`src/rtl/token_router_pkg.sv`:
```
// Shared constants and types for the token-arbitrated buffer controller.
// Optional packet locking is enabled with PACKET_LOCK_EN.
package token_router_pkg;

  localparam int FLIT_W        = 55;
  localparam int TAIL_BIT      = FLIT_W - 1;
  localparam int DEF_NUM_REQ   = 4;
  localparam int DEF_NUM_SLOTS = 4;

  function automatic int idx_w(input int n);
    return (n > 1) ? $clog2(n) : 1;
  endfunction

  localparam int TOK_W = idx_w(DEF_NUM_REQ);
  localparam int PTR_W = idx_w(DEF_NUM_SLOTS);
  localparam int CNT_W = PTR_W + 1;

  typedef enum logic {UNLOCKED = 1'b0, LOCKED = 1'b1} lock_state_e;

endpackage

```
`src/rtl/token_buffer_ctrl_rr_arbiter.sv`:
```
// Combinational round-robin arbiter: first masked requester at or after token.
module rr_arbiter #(
  parameter int N  = 4,
  parameter int TW = 2
) (
  input  logic [N-1:0]  req_i,
  input  logic [TW-1:0] token_i,
  input  logic [N-1:0]  mask_i,
  output logic [N-1:0]  grant_o,
  output logic [TW-1:0] idx_o,
  output logic          any_o
);
  logic [N-1:0] req_m;

  assign req_m = req_i & mask_i;
  assign any_o = |req_m;

  always_comb begin
    logic          found;
    logic [TW-1:0] j;
    grant_o = '0;
    idx_o   = '0;
    found   = 1'b0;
    j       = '0;
    for (int k = 0; k < N; k++) begin
      j = TW'((int'(token_i) + k) % N);
      if (!found && req_m[j]) begin
        found      = 1'b1;
        grant_o[j] = 1'b1;
        idx_o      = j;
      end
    end
  end

endmodule

```
`src/rtl/token_buffer_ctrl.sv`:
```
// Shares a bank of flit buffers among router inputs as a circular FIFO.
// Define PACKET_LOCK_EN to keep multi-flit packets contiguous (tail = flit MSB).
module token_buffer_ctrl
  import token_router_pkg::*;
#(
  parameter int NUM_REQ   = DEF_NUM_REQ,
  parameter int NUM_SLOTS = DEF_NUM_SLOTS,
  parameter int WIDTH     = FLIT_W
) (
  input  logic                       clk,
  input  logic                       rst,
  input  logic [NUM_REQ-1:0]         req,
  input  logic [NUM_REQ*WIDTH-1:0]   req_data,
  output logic [NUM_REQ-1:0]         grant,
  output logic [NUM_SLOTS-1:0]       buf_sel,
  output logic [WIDTH-1:0]           buf_wdata,
  input  logic [NUM_SLOTS*WIDTH-1:0] buf_rdata,
  output logic                       out_valid,
  input  logic                       out_ready,
  output logic [WIDTH-1:0]           out_data,
  output logic                       full,
  output logic                       empty
);
  localparam int TW = idx_w(NUM_REQ);
  localparam int PW = idx_w(NUM_SLOTS);
  localparam int CW = PW + 1;

  logic [NUM_REQ-1:0][WIDTH-1:0]   req_v;
  logic [NUM_SLOTS-1:0][WIDTH-1:0] rd_v;

  logic [TW-1:0] token_q, token_d;
  logic [PW-1:0] wr_ptr_q, wr_ptr_d, rd_ptr_q, rd_ptr_d;
  logic [CW-1:0] count_q, count_d;

  logic [NUM_REQ-1:0] arb_mask, arb_grant;
  logic [TW-1:0]      win_idx, win_inc;
  logic               arb_any, push, pop, tok_upd;

  assign req_v = req_data;
  assign rd_v  = buf_rdata;

  rr_arbiter #(.N(NUM_REQ), .TW(TW)) u_arb (
    .req_i   (req),
    .token_i (token_q),
    .mask_i  (arb_mask),
    .grant_o (arb_grant),
    .idx_o   (win_idx),
    .any_o   (arb_any)
  );

  assign full    = (count_q == CW'(NUM_SLOTS));
  assign empty   = (count_q == '0);
  // Held off during reset so the buffers never see a write while cleared.
  assign push    = arb_any & ~full & rst;
  assign pop     = out_valid & out_ready;
  assign win_inc = (win_idx == TW'(NUM_REQ - 1)) ? '0 : win_idx + 1'b1;

`ifdef PACKET_LOCK_EN
  lock_state_e   state_q, state_d;
  logic [TW-1:0] owner_q, owner_d;
  logic          tail;

  assign tail = req_v[win_idx][WIDTH-1];

  always_ff @(posedge clk or negedge rst) begin
    if (!rst) begin
      state_q <= UNLOCKED;
      owner_q <= '0;
    end else begin
      state_q <= state_d;
      owner_q <= owner_d;
    end
  end

  always_comb begin
    state_d = state_q;
    owner_d = owner_q;
    case (state_q)
      UNLOCKED: if (push && !tail) begin
        state_d = LOCKED;
        owner_d = win_idx;
      end
      LOCKED:   if (push && tail) state_d = UNLOCKED;
      default:  state_d = UNLOCKED;
    endcase
  end

  // While locked only the owner competes; its tail flit advances the token.
  always_comb begin
    arb_mask = '1;
    tok_upd  = push;
    if (state_q == LOCKED) begin
      arb_mask          = '0;
      arb_mask[owner_q] = 1'b1;
      tok_upd           = push & tail;
    end
  end
`else
  assign arb_mask = '1;
  assign tok_upd  = push;
`endif

  assign grant = push ? arb_grant : '0;

  always_comb begin
    buf_sel   = '0;
    buf_wdata = '0;
    if (push) begin
      buf_sel[wr_ptr_q] = 1'b1;
      buf_wdata         = req_v[win_idx];
    end
  end

  assign out_valid = ~empty;
  assign out_data  = rd_v[rd_ptr_q];

  assign token_d  = tok_upd ? win_inc : token_q;
  assign wr_ptr_d = push ? wr_ptr_q + 1'b1 : wr_ptr_q;
  assign rd_ptr_d = pop  ? rd_ptr_q + 1'b1 : rd_ptr_q;

  always_comb begin
    count_d = count_q;
    if (push && !pop)      count_d = count_q + 1'b1;
    else if (pop && !push) count_d = count_q - 1'b1;
  end

  always_ff @(posedge clk or negedge rst) begin
    if (!rst) begin
      token_q  <= '0;
      wr_ptr_q <= '0;
      rd_ptr_q <= '0;
      count_q  <= '0;
    end else begin
      token_q  <= token_d;
      wr_ptr_q <= wr_ptr_d;
      rd_ptr_q <= rd_ptr_d;
      count_q  <= count_d;
    end
  end

endmodule

```
`config.mk`:
```
export PLATFORM = ihp-sg13g2
export DESIGN_NAME = token_buffer_ctrl
export DESIGN_NICKNAME = d
export VERILOG_FILES = /design/src/rtl/token_router_pkg.sv /design/src/rtl/token_buffer_ctrl_rr_arbiter.sv /design/src/rtl/token_buffer_ctrl.sv
export SDC_FILE = /design/constraint.sdc
export NUM_CORES = 1
export LEC_CHECK = 0
export ABC_AREA = 1
export BUFFER_PORTS_ARGS = -buffer_cell sg13g2_buf_4
export CAP_MARGIN = 10
export CORE_AREA = 20 20 175 178
export DETAILED_ROUTE_END_ITERATION = 8
export DIE_AREA = 0 0 195 198
export MAX_ROUTING_LAYER = Metal4
export PLACE_DENSITY = 0.75
export SLEW_MARGIN = 5
export SYNTH_ARGS = -nofsm -noshare
export SYNTH_HDL_FRONTEND = slang
export SYNTH_HIERARCHICAL = 1
export SYNTH_SLANG_ARGS = --single-unit
```
`constraint.sdc`:
```
create_clock -name clk -period 1.45 [get_ports clk]
set_input_delay 0.0725 -clock clk [delete_from_list [all_inputs] [get_ports clk]]
set_output_delay 0.0725 -clock clk [all_outputs]
set_load 0.01 [all_outputs]
```
==> results of run 1 <==
cell type report:
type,instances,area share
Timing Repair Buffer,772,0.582
Multi-Input combinational cell,715,0.364
Sequential cell,9,0.0243
Inverter,71,0.0223
Clock buffer,3,0.00387
Tie cell,8,0.00318
Clock inverter,1,0.000298
Yosys cell counts:
| library cell | number | area, µm² |
|---|---|---|
| nand3_1 | 74 | 671 |
| nor2_1 | 15 | 109 |
| nand2_1 | 142 | 1030 |
| buf_1 | 16 | 116 |
| buf_2 | 39 | 354 |
| buf_4 | 17 | 247 |
| a22oi_1 | 55 | 597 |
| o21ai_1 | 57 | 517 |
| a21oi_1 | 225 | 2040 |
| inv_4 | 1 | 10.9 |
| tiehi | 1 | 7.26 |
| xnor2_1 | 7 | 102 |
| a21oi_2 | 1 | 14.5 |
| inv_2 | 3 | 21.8 |
| buf_8 | 10 | 236 |
| nor3_2 | 2 | 32.7 |
| nor2b_2 | 2 | 25.4 |
| nand2_2 | 8 | 87.1 |
| nand3b_1 | 1 | 12.7 |
| nand4_1 | 1 | 10.9 |
| nor3_1 | 4 | 36.3 |
| nand2b_1 | 111 | 1010 |
| dfrbpq_1 | 9 | 441 |
| nor2b_1 | 6 | 54.4 |
| inv_1 | 67 | 365 |
| nor2_2 | 4 | 43.5 |
flip-flops by register name, indices dropped and copies added (netlist names):
| register | flops |
|---|---|
| rd_ptr_q | 2 |
| count_q | 3 |
| wr_ptr_q | 2 |
| token_q | 2 |
final timing paths:
kind / start / to / slack (ps) / cells after the start
max in group asynchronous: rst / token_q[1]$_DFFE_PN0P_ / 1050 / 2
max reg2reg: token_q[0]$_DFFE_PN0P_ / token_q[1]$_DFFE_PN0P_ / -60 / 12
max: token_q[0]$_DFFE_PN0P_ / buf_wdata[2] / -300 / 15
min in group clk: out_ready / rd_ptr_q[0]$_DFFE_PN0P_ / 190 / 3
min: rst / count_q[2]$_DFFE_PN0P_ / 120 / 1
min reg2reg: count_q[0]$_DFFE_PN0P_ / count_q[0]$_DFFE_PN0P_ / 300 / 1
through the flow:
step           std cells  area, µm²  setup TNS, ps  hold slack, ps  setup WS (ps)
2_1_floorplan        885       8240              0             170           69.0
3_3_place_gp        1560      17500          -4870             251           -136
3_5_place_dp        1560      17500          -6400             252           -146
4_1_cts             1575      17900         -10220             121           -219
5_1_grt             1579      18300         -20010             118           -389
6_report            1579      18300         -14980             122           -304
logic make-up after synthesis:
logic type,share of synthesized area
simple gates,0.381
compound gates,0.387
buf+inv,0.165
flops,0.0538
xor+xnor,0.0124
other cells,0.000886
worst max-delay path, stage by stage (launching register included):
cell	delay, ps
dfrbpq_2	210
buf_2	110
xnor2_1	140
nand3_1	120
nand2_2	80
nand2_2	60
nor2b_1	80
nor2_2	90
inv_4	60
buf_8	80
buf_4	90
buf_4	90
nand2b_1	40
nand3_1	100
a21oi_2	110
buf_8	90
what timing repair did:
action | in CTS | in global routing
setup buffers | 11 | 4
gates resized for setup | 52 | 61
pin swaps | 28 | 42
setup endpoints to repair | 56 | 70
routing by layer:
metal,vias up,GRT usage,wire length (µm),part of all wire
Metal5,-,-,0,0
Metal4,0,0.00663,2510,0.049
Metal3,331,0.312,26900,0.52
Metal2,3999,0.365,22200,0.43
Metal1,4376,-,-,-
==> impl_metrics.xml, run 1 <==
<?xml version="1.0" encoding="UTF-8"?>
<metrics>
  <group name="outcome">
    <metric name="run_status" unit="">finished with violations</metric>
    <metric name="violations" unit="">negative setup slack</metric>
  </group>
  <group name="floorplanning">
    <metric name="core-area" unit="µm²">24000</metric>
    <metric name="top_level_ports" unit="">568</metric>
    <metric name="tap-cell-count" unit="">0</metric>
    <metric name="std_cell_rows" unit="">41</metric>
    <metric name="fp.dieW" unit="µm">195</metric>
    <metric name="die_span_y" unit="µm">198</metric>
    <metric name="start_util" unit="">0.342</metric>
    <metric name="dieArea" unit="µm²">38600</metric>
  </group>
  <group name="sta">
    <metric name="period_share" unit="">1.21</metric>
    <metric name="min_period" unit="ps">1750</metric>
    <metric name="worst_slack" unit="ps">-304</metric>
    <metric name="number_of_setup_violations_in_the_final_report" unit="">59</metric>
    <metric name="maxSlewHeadroom" unit="">0.912</metric>
    <metric name="final_number_of_hold_violating_endpoints" unit="">0</metric>
    <metric name="max_clock_freq" unit="MHz">570</metric>
    <metric name="max_fanout_violation_count" unit="">0</metric>
    <metric name="rsz0062_at_grt" unit="">yes</metric>
    <metric name="slew_worst_pin" unit="ps">221</metric>
    <metric name="max_clock_skew" unit="ps">1.07</metric>
    <metric name="slew_violations" unit="">0</metric>
  </group>
  <group name="detailed_routing">
    <metric name="antenna_left" unit="">0</metric>
    <metric name="drt_total_wl" unit="µm">51700</metric>
    <metric name="post_drt_via_cell_ratio" unit="">5.51</metric>
    <metric name="dr.pass1.iters" unit="">5</metric>
    <metric name="drt_drc_violations_left" unit="">0</metric>
    <metric name="average_wire_per_standard_cell" unit="µm">32.7</metric>
    <metric name="detailroute.via_count" unit="">8706</metric>
    <metric name="drt_iter0_drc" unit="">432</metric>
  </group>
  <group name="clocking">
    <metric name="clk_pin_slew_worst_paths" unit="ps">30</metric>
    <metric name="cts.path.max_buffers" unit="">2</metric>
    <metric name="cts_inserted_buffers" unit="">3</metric>
    <metric name="cts_tree" unit="">done</metric>
    <metric name="clock_tree.root_cell" unit="">buf_8</metric>
    <metric name="cts_max_level" unit="">1</metric>
    <metric name="tritoncts_num_sinks" unit="">9</metric>
    <metric name="post_cts_hold_buffers" unit="">0</metric>
    <metric name="clock_network_latency_to_the_later_pin_of_the_worst_skew_pair" unit="ps">130</metric>
  </group>
  <group name="placed_design">
    <metric name="port_buffers" unit="">567</metric>
    <metric name="finalWeightedCongestion" unit="">0.925</metric>
    <metric name="dpl.hpwl" unit="µm">46800</metric>
  </group>
  <group name="cells_and_area">
    <metric name="filler_cell_count" unit="">1210</metric>
    <metric name="design.final.nets" unit="">2027</metric>
    <metric name="fin_util" unit="">0.763</metric>
    <metric name="layout.cells.most_common_list" unit="">buf_4, a21oi_1, nand2_1</metric>
    <metric name="layout_commonest_cell" unit="">buf_4</metric>
    <metric name="multi_input_area" unit="µm²">6660</metric>
    <metric name="drive_gt1_frac" unit="">0.461</metric>
    <metric name="seq_area" unit="µm²">445</metric>
    <metric name="antenna-diode-count" unit="">0</metric>
    <metric name="area.growth.synth_to_final" unit="%">123</metric>
  </group>
  <group name="worst_setup_path">
    <metric name="startpoint_type" unit="">flip-flop</metric>
    <metric name="worst_ep_required_time" unit="ps">1380</metric>
    <metric name="critical_path.endpoint_type" unit="">primary output</metric>
    <metric name="crit_type" unit="">flip-flop to primary output</metric>
    <metric name="worst_path_fanout_max" unit="">8</metric>
    <metric name="worst_ep_arrival_time" unit="ps">1680</metric>
  </group>
  <group name="global_route">
    <metric name="grt_antenna_before_repair" unit="">0</metric>
    <metric name="grt_max_degree" unit="">9</metric>
    <metric name="wire_length_of_the_first_global_routing_pass" unit="µm">71000</metric>
    <metric name="gr-usage-all-layers" unit="">0.236</metric>
    <metric name="vias_in_the_first_global_route" unit="">8456</metric>
    <metric name="grt_overflow_total" unit="">0</metric>
  </group>
  <group name="hold_path">
    <metric name="type_of_the_most_critical_hold_path" unit="">input port to asynchronous set/reset pin</metric>
  </group>
  <group name="yosys">
    <metric name="synth_cell_type_count" unit="">26</metric>
    <metric name="number_of_warnings_issued_by_yosys" unit="">4</metric>
    <metric name="syn_inst" unit="">878</metric>
    <metric name="synth.avg_cell_area" unit="µm²">9.33</metric>
    <metric name="synth_register_bits" unit="">9</metric>
    <metric name="synth.cell_area" unit="µm²">8190</metric>
    <metric name="synth.yosys.seq_area_share" unit="">0.0538</metric>
  </group>
  <group name="run">
    <metric name="drv.max_cap_violation_count" unit="">0</metric>
  </group>
</metrics>
Power of run 1 is left out: the tool's default activity adds up to more than one toggle a clock period on the data nets, which glitch-free logic cannot reach.
==> run 2: changes to the inputs <==
--- a/config.mk
+++ b/config.mk
@@ -8,11 +8,12 @@
 export ABC_AREA = 1
 export BUFFER_PORTS_ARGS = -buffer_cell sg13g2_buf_4
 export CAP_MARGIN = 10
-export CORE_AREA = 20 20 175 178
+export CORE_ASPECT_RATIO = 0.5
+export CORE_MARGIN = 20
+export CORE_UTILIZATION = 39
 export DETAILED_ROUTE_END_ITERATION = 8
-export DIE_AREA = 0 0 195 198
 export MAX_ROUTING_LAYER = Metal4
-export PLACE_DENSITY = 0.75
+export PLACE_DENSITY = 0.84
 export SLEW_MARGIN = 5
 export SYNTH_ARGS = -nofsm -noshare
 export SYNTH_HDL_FRONTEND = slang
==> impl_metrics.xml, run 2 (synthesis results as in run 1) <==
<?xml version="1.0" encoding="UTF-8"?>
<metrics>
  <group name="worst_setup_path">
    <metric name="critical-path-max-stage-delay" unit="ps">230</metric>
    <metric name="worstPathCellList" unit="">buf_8, nand3_1, nand2_2, nor2_2, nor2_2, buf_2, nand3_1, nand3_1, inv_2, buf_8, buf_16, buf_16, a21oi_2, o21ai_1, a21oi_1, buf_4</metric>
    <metric name="worst_path_fanout_max" unit="">6</metric>
    <metric name="cp_top_family" unit="">buffers and inverters</metric>
    <metric name="critical_path_s_slowest_cell" unit="">dfrbpq_2</metric>
    <metric name="critical_path.endpoint_type" unit="">primary output</metric>
    <metric name="worst_ep_arrival_time" unit="ps">2120</metric>
    <metric name="worst_path_most_repeated_cell" unit="">nand3_1</metric>
    <metric name="crit_type" unit="">flip-flop to primary output</metric>
    <metric name="startpoint_type" unit="">flip-flop</metric>
    <metric name="timing.critical_path.buf_inv" unit="">7</metric>
    <metric name="worst_ep_required_time" unit="ps">1380</metric>
  </group>
  <group name="placed_design">
    <metric name="finalWeightedCongestion" unit="">0.964</metric>
    <metric name="dpl.hpwl" unit="µm">45900</metric>
    <metric name="port_buffers" unit="">567</metric>
  </group>
  <group name="floorplanning">
    <metric name="std_cell_rows" unit="">26</metric>
    <metric name="top_level_ports" unit="">568</metric>
    <metric name="core-area" unit="µm²">20100</metric>
    <metric name="fp.dieW" unit="µm">245</metric>
    <metric name="tap-cell-count" unit="">0</metric>
    <metric name="die_span_y" unit="µm">142</metric>
    <metric name="dieArea" unit="µm²">34900</metric>
    <metric name="start_util" unit="">0.408</metric>
  </group>
  <group name="sta">
    <metric name="period_share" unit="">1.51</metric>
    <metric name="max_clock_skew" unit="ps">0.461</metric>
    <metric name="slew_worst_pin" unit="ps">288</metric>
    <metric name="max_clock_freq" unit="MHz">456</metric>
    <metric name="rsz0062_at_grt" unit="">yes</metric>
    <metric name="slew_violations" unit="">0</metric>
    <metric name="max_fanout_violation_count" unit="">0</metric>
    <metric name="number_of_setup_violations_in_the_final_report" unit="">61</metric>
    <metric name="worst_slack" unit="ps">-744</metric>
    <metric name="maxSlewHeadroom" unit="">0.885</metric>
    <metric name="final_number_of_hold_violating_endpoints" unit="">0</metric>
    <metric name="min_period" unit="ps">2190</metric>
  </group>
  <group name="global_route">
    <metric name="wire_length_of_the_first_global_routing_pass" unit="µm">80300</metric>
    <metric name="vias_in_the_first_global_route" unit="">9478</metric>
    <metric name="grt_antenna_before_repair" unit="">0</metric>
    <metric name="grt_max_degree" unit="">9</metric>
    <metric name="grt_overflow_total" unit="">0</metric>
    <metric name="gr-usage-all-layers" unit="">0.288</metric>
  </group>
  <group name="clocking">
    <metric name="clk_pin_slew_worst_paths" unit="ps">30</metric>
    <metric name="cts_inserted_buffers" unit="">3</metric>
    <metric name="clock_network_latency_to_the_later_pin_of_the_worst_skew_pair" unit="ps">130</metric>
    <metric name="cts.path.max_buffers" unit="">2</metric>
    <metric name="cts_max_level" unit="">1</metric>
    <metric name="tritoncts_num_sinks" unit="">9</metric>
    <metric name="clock_tree.root_cell" unit="">buf_8</metric>
    <metric name="cts_tree" unit="">done</metric>
    <metric name="post_cts_hold_buffers" unit="">0</metric>
  </group>
  <group name="cells_and_area">
    <metric name="area.growth.synth_to_final" unit="%">134</metric>
    <metric name="fin_util" unit="">0.955</metric>
    <metric name="antenna-diode-count" unit="">0</metric>
    <metric name="layout.cells.most_common_list" unit="">buf_4, a21oi_1, buf_1</metric>
    <metric name="largest_register" unit="">count_q</metric>
    <metric name="drive_gt1_frac" unit="">0.479</metric>
    <metric name="layout_commonest_cell" unit="">buf_4</metric>
    <metric name="design.final.nets" unit="">2050</metric>
    <metric name="largest_register_ff_count" unit="">3</metric>
    <metric name="filler_cell_count" unit="">323</metric>
  </group>
  <group name="detailed_routing">
    <metric name="wl_metal4" unit="µm">10300</metric>
    <metric name="antenna_left" unit="">0</metric>
    <metric name="wl_metal2" unit="µm">28200</metric>
    <metric name="drt_total_wl" unit="µm">65800</metric>
    <metric name="detailroute.via_count" unit="">10970</metric>
    <metric name="average_wire_per_standard_cell" unit="µm">41.1</metric>
    <metric name="drt_drc_violations_left" unit="">0</metric>
    <metric name="metal3_length" unit="µm">27300</metric>
    <metric name="dr.pass1.iters" unit="">5</metric>
    <metric name="drt_iter0_drc" unit="">1614</metric>
    <metric name="post_drt_via_cell_ratio" unit="">6.85</metric>
  </group>
  <group name="hold_path">
    <metric name="type_of_the_most_critical_hold_path" unit="">input port to asynchronous set/reset pin</metric>
  </group>
  <group name="outcome">
    <metric name="run_status" unit="">finished with violations</metric>
    <metric name="violations" unit="">negative setup slack</metric>
  </group>
  <group name="run">
    <metric name="drv.max_cap_violation_count" unit="">0</metric>
  </group>
</metrics>
-- run 2: cell types whose count changed in the layout (fill, tap and decap cells not counted), moves of 8 or more --
cell | before | now
buf_2 | 25 | 36
buf_4 | 578 | 561
a21oi_1 | 188 | 171
buf_1 | 125 | 133
buf_16 | 3 | 21
a21oi_2 | 38 | 55
-- run 2: metal layers --
| layer | track usage | part of all wire |
|---|---|---|
| Metal5 | - | 0 |
| Metal4 | 0.0226 | 0.16 |
| Metal3 | 0.310 | 0.41 |
| Metal2 | 0.524 | 0.43 |
-- run 2: timing repair --
| item | in CTS | in global routing |
|---|---|---|
| cloned | 0 | 0 |
| setup buffers | 46 | 13 |
| gates resized for setup | 108 | 96 |
| pin swaps | 46 | 84 |
| setup endpoints to repair | 57 | 64 |
-- run 2: metrics by stage --
stage / hold WS, ps / cells / worst slack, ps / instance area [µm²] / TNS, ps
2_1_floorplan: 170 / 885 / 69.0 / 8240 / 0
3_3_place_gp: 273 / 1561 / -132 / 17400 / -4780
3_5_place_dp: 272 / 1565 / -481 / 17400 / -12410
4_1_cts: 142 / 1612 / -270 / 18500 / -12600
5_1_grt: 152 / 1602 / -805 / 19200 / -33340
6_report: 153 / 1602 / -744 / 19200 / -30660
-- run 2: area by class of cell --
cell class              instances  area, µm²  area share
clock buffers                   3       70.8     0.00369
clock inverters                 1       5.44    0.000284
inverters                      71        403      0.0210
multi-input cells             715       6780       0.353
flip-flops and latches          9        445      0.0232
tie cells                       8       58.1     0.00303
repair buffers                795      11400       0.596
-- run 2: worst paths after layout --
check	from	end	slack, ps	depth (start not counted)
min in group clk	out_ready	rd_ptr_q[0]$_DFFE_PN0P_	200	3
setup reg to reg	token_q[0]$_DFFE_PN0P_	token_q[1]$_DFFE_PN0P_	-620	18
max in group asynchronous	rst	wr_ptr_q[1]$_DFFE_PN0P_	1060	2
hold reg to reg	count_q[0]$_DFFE_PN0P_	count_q[0]$_DFFE_PN0P_	350	1
hold / removal	rst	token_q[1]$_DFFE_PN0P_	150	1
setup / recovery	token_q[0]$_DFFE_PN0P_	buf_wdata[22]	-740	16
Power of run 2 is left out for the same reason.
==> run 3: changes to the inputs <==
--- a/config.mk
+++ b/config.mk
@@ -11,6 +11,7 @@
 export CORE_ASPECT_RATIO = 0.5
 export CORE_MARGIN = 20
 export CORE_UTILIZATION = 39
+export CTS_BUF_LIST = sg13g2_buf_16
 export DETAILED_ROUTE_END_ITERATION = 8
 export MAX_ROUTING_LAYER = Metal4
 export PLACE_DENSITY = 0.84
==> impl_metrics.xml, run 3 (synthesis results as in run 1) <==
<?xml version="1.0" encoding="UTF-8"?>
<metrics>
  <group name="outcome">
    <metric name="run_status" unit="">finished with violations</metric>
    <metric name="violations" unit="">negative setup slack</metric>
  </group>
  <group name="detailed_routing">
    <metric name="average_wire_per_standard_cell" unit="µm">42.9</metric>
    <metric name="drt_drc_violations_left" unit="">0</metric>
    <metric name="post_drt_via_cell_ratio" unit="">7.04</metric>
    <metric name="drt_total_wl" unit="µm">68300</metric>
    <metric name="dr.pass1.iters" unit="">6</metric>
    <metric name="antenna_left" unit="">0</metric>
    <metric name="drt_iter0_drc" unit="">1762</metric>
    <metric name="detailroute.via_count" unit="">11216</metric>
  </group>
  <group name="clocking">
    <metric name="cts_max_level" unit="">1</metric>
    <metric name="tritoncts_num_sinks" unit="">9</metric>
    <metric name="post_cts_hold_buffers" unit="">0</metric>
    <metric name="cts_inserted_buffers" unit="">3</metric>
    <metric name="cts_tree" unit="">done</metric>
    <metric name="clk_pin_slew_worst_paths" unit="ps">20</metric>
    <metric name="clock_tree.root_cell" unit="">buf_16</metric>
    <metric name="cts.path.max_buffers" unit="">2</metric>
    <metric name="clock_network_latency_to_the_later_pin_of_the_worst_skew_pair" unit="ps">120</metric>
  </group>
  <group name="sta">
    <metric name="maxSlewHeadroom" unit="">0.898</metric>
    <metric name="number_of_setup_violations_in_the_final_report" unit="">61</metric>
    <metric name="worst_slack" unit="ps">-699</metric>
    <metric name="max_fanout_violation_count" unit="">0</metric>
    <metric name="slew_worst_pin" unit="ps">256</metric>
    <metric name="period_share" unit="">1.48</metric>
    <metric name="min_period" unit="ps">2150</metric>
    <metric name="max_clock_skew" unit="ps">1.91</metric>
    <metric name="timing.setup.tns" unit="ps">-30280</metric>
    <metric name="max_clock_freq" unit="MHz">465</metric>
    <metric name="rsz0062_at_grt" unit="">yes</metric>
    <metric name="final_number_of_hold_violating_endpoints" unit="">0</metric>
    <metric name="slew_violations" unit="">0</metric>
  </group>
  <group name="cells_and_area">
    <metric name="largest_register" unit="">count_q</metric>
    <metric name="antenna-diode-count" unit="">0</metric>
    <metric name="drive_gt1_frac" unit="">0.482</metric>
    <metric name="filler_cell_count" unit="">301</metric>
    <metric name="design.final.nets" unit="">2041</metric>
    <metric name="largest_register_ff_count" unit="">3</metric>
    <metric name="layout.cells.most_common_list" unit="">buf_4, a21oi_1, buf_1</metric>
    <metric name="seq_area" unit="µm²">445</metric>
    <metric name="layout_commonest_cell" unit="">buf_4</metric>
    <metric name="multi_input_area" unit="µm²">6830</metric>
    <metric name="area.growth.synth_to_final" unit="%">135</metric>
  </group>
  <group name="floorplanning">
    <metric name="start_util" unit="">0.408</metric>
    <metric name="std_cell_rows" unit="">26</metric>
    <metric name="dieArea" unit="µm²">34900</metric>
    <metric name="die_span_y" unit="µm">142</metric>
    <metric name="tap-cell-count" unit="">0</metric>
    <metric name="top_level_ports" unit="">568</metric>
    <metric name="core-area" unit="µm²">20100</metric>
    <metric name="fp.dieW" unit="µm">245</metric>
  </group>
  <group name="worst_setup_path">
    <metric name="critical_path.reg2reg.endpoint" unit="">token_q[1]$_DFFE_PN0P_</metric>
    <metric name="setup.reg_to_reg.worst_slack" unit="ps">-310</metric>
    <metric name="timing.reg2reg.worst_path_depth" unit="">14</metric>
    <metric name="worst_ep_required_time" unit="ps">1380</metric>
    <metric name="startpoint_type" unit="">flip-flop</metric>
    <metric name="critical_path.endpoint_type" unit="">primary output</metric>
    <metric name="worst_path_fanout_max" unit="">6</metric>
    <metric name="crit_type" unit="">flip-flop to primary output</metric>
    <metric name="worst_ep_arrival_time" unit="ps">2080</metric>
    <metric name="worst_r2r_startpoint" unit="">token_q[0]$_DFFE_PN0P_</metric>
  </group>
  <group name="placed_design">
    <metric name="port_buffers" unit="">567</metric>
    <metric name="finalWeightedCongestion" unit="">0.964</metric>
    <metric name="dpl.hpwl" unit="µm">45900</metric>
  </group>
  <group name="run">
    <metric name="drv.max_cap_violation_count" unit="">0</metric>
  </group>
  <group name="global_route">
    <metric name="gr-usage-all-layers" unit="">0.304</metric>
    <metric name="grt_overflow_total" unit="">0</metric>
    <metric name="grt_antenna_before_repair" unit="">0</metric>
    <metric name="vias_in_the_first_global_route" unit="">9780</metric>
    <metric name="grt_max_degree" unit="">9</metric>
    <metric name="wire_length_of_the_first_global_routing_pass" unit="µm">84500</metric>
  </group>
  <group name="hold_path">
    <metric name="type_of_the_most_critical_hold_path" unit="">input port to asynchronous set/reset pin</metric>
  </group>
</metrics>
## run 3: cell count changes in the layout (fill, tap and decap cells not counted), moves of 2 or more
cell	before	now
buf_8	47	60
a21oi_1	171	161
a21oi_2	55	65
buf_2	36	26
buf_4	561	552
buf_1	133	131
nand2_1	128	130
nand2_2	22	20
## run 3: what timing repair did
item                       CTS  global route
setup buffers               40            16
gates resized for setup    116           104
pin swaps                   41            65
hold endpoints to repair     0             0
setup endpoints to repair   57            66
## run 3: area by class of cell
cell class | count | share of cell area
Sequential cell | 9 | 0.0231
Clock buffer | 3 | 0.00707
Tie cell | 8 | 0.00301
Timing Repair Buffer | 786 | 0.591
Inverter | 71 | 0.0209
Multi-Input combinational cell | 715 | 0.354
Clock inverter | 1 | 0.000283
## run 3: critical path: stages (launching register included)
cell and delay [ps]:
dfrbpq_2 230, buf_8 100, nand2_1 80, nand2_2 70
nor2_2 50, nor2_2 130, buf_1 140, nand3_1 130
nand3_1 120, inv_2 100, buf_8 120, buf_2 120
a21oi_1 210, o21ai_1 110, a21oi_1 100, buf_4 120
## run 3: routing by layer
layer | routed length [µm] | global-route usage | up-vias
Metal1 | - | - | 4416
Metal2 | 28300 | 0.555 | 5270
Metal4 | 11800 | 0.0346 | 0
Metal5 | 0 | - | -
Metal3 | 28200 | 0.317 | 1530
## run 3: worst max path at each step
stage	startpoint	endpoint	slack (ps)	depth (start not counted)
floorplan	token_q[0]$_DFFE_PN0P_	buf_wdata[49]	70	14
global placement	token_q[0]$_DFFE_PN0P_	buf_wdata[40]	-130	16
detailed placement	token_q[0]$_DFFE_PN0P_	buf_wdata[26]	-480	18
CTS	token_q[0]$_DFFE_PN0P_	buf_wdata[25]	-280	16
global route	token_q[0]$_DFFE_PN0P_	buf_wdata[19]	-730	15
finish	token_q[0]$_DFFE_PN0P_	buf_wdata[19]	-700	15
## run 3: through the flow
stage	hold WS [ps]	std cells	instance area (µm²)	utilization	worst slack, ps
floorplan	170	885	8240	-	69.0
global placement	273	1561	17400	0.864	-132
detailed placement	272	1565	17400	0.866	-481
CTS	141	1604	18700	0.928	-281
global route	154	1593	19300	0.958	-727
finish	161	1593	19300	0.958	-699
Power of run 3 is left out for the same reason.
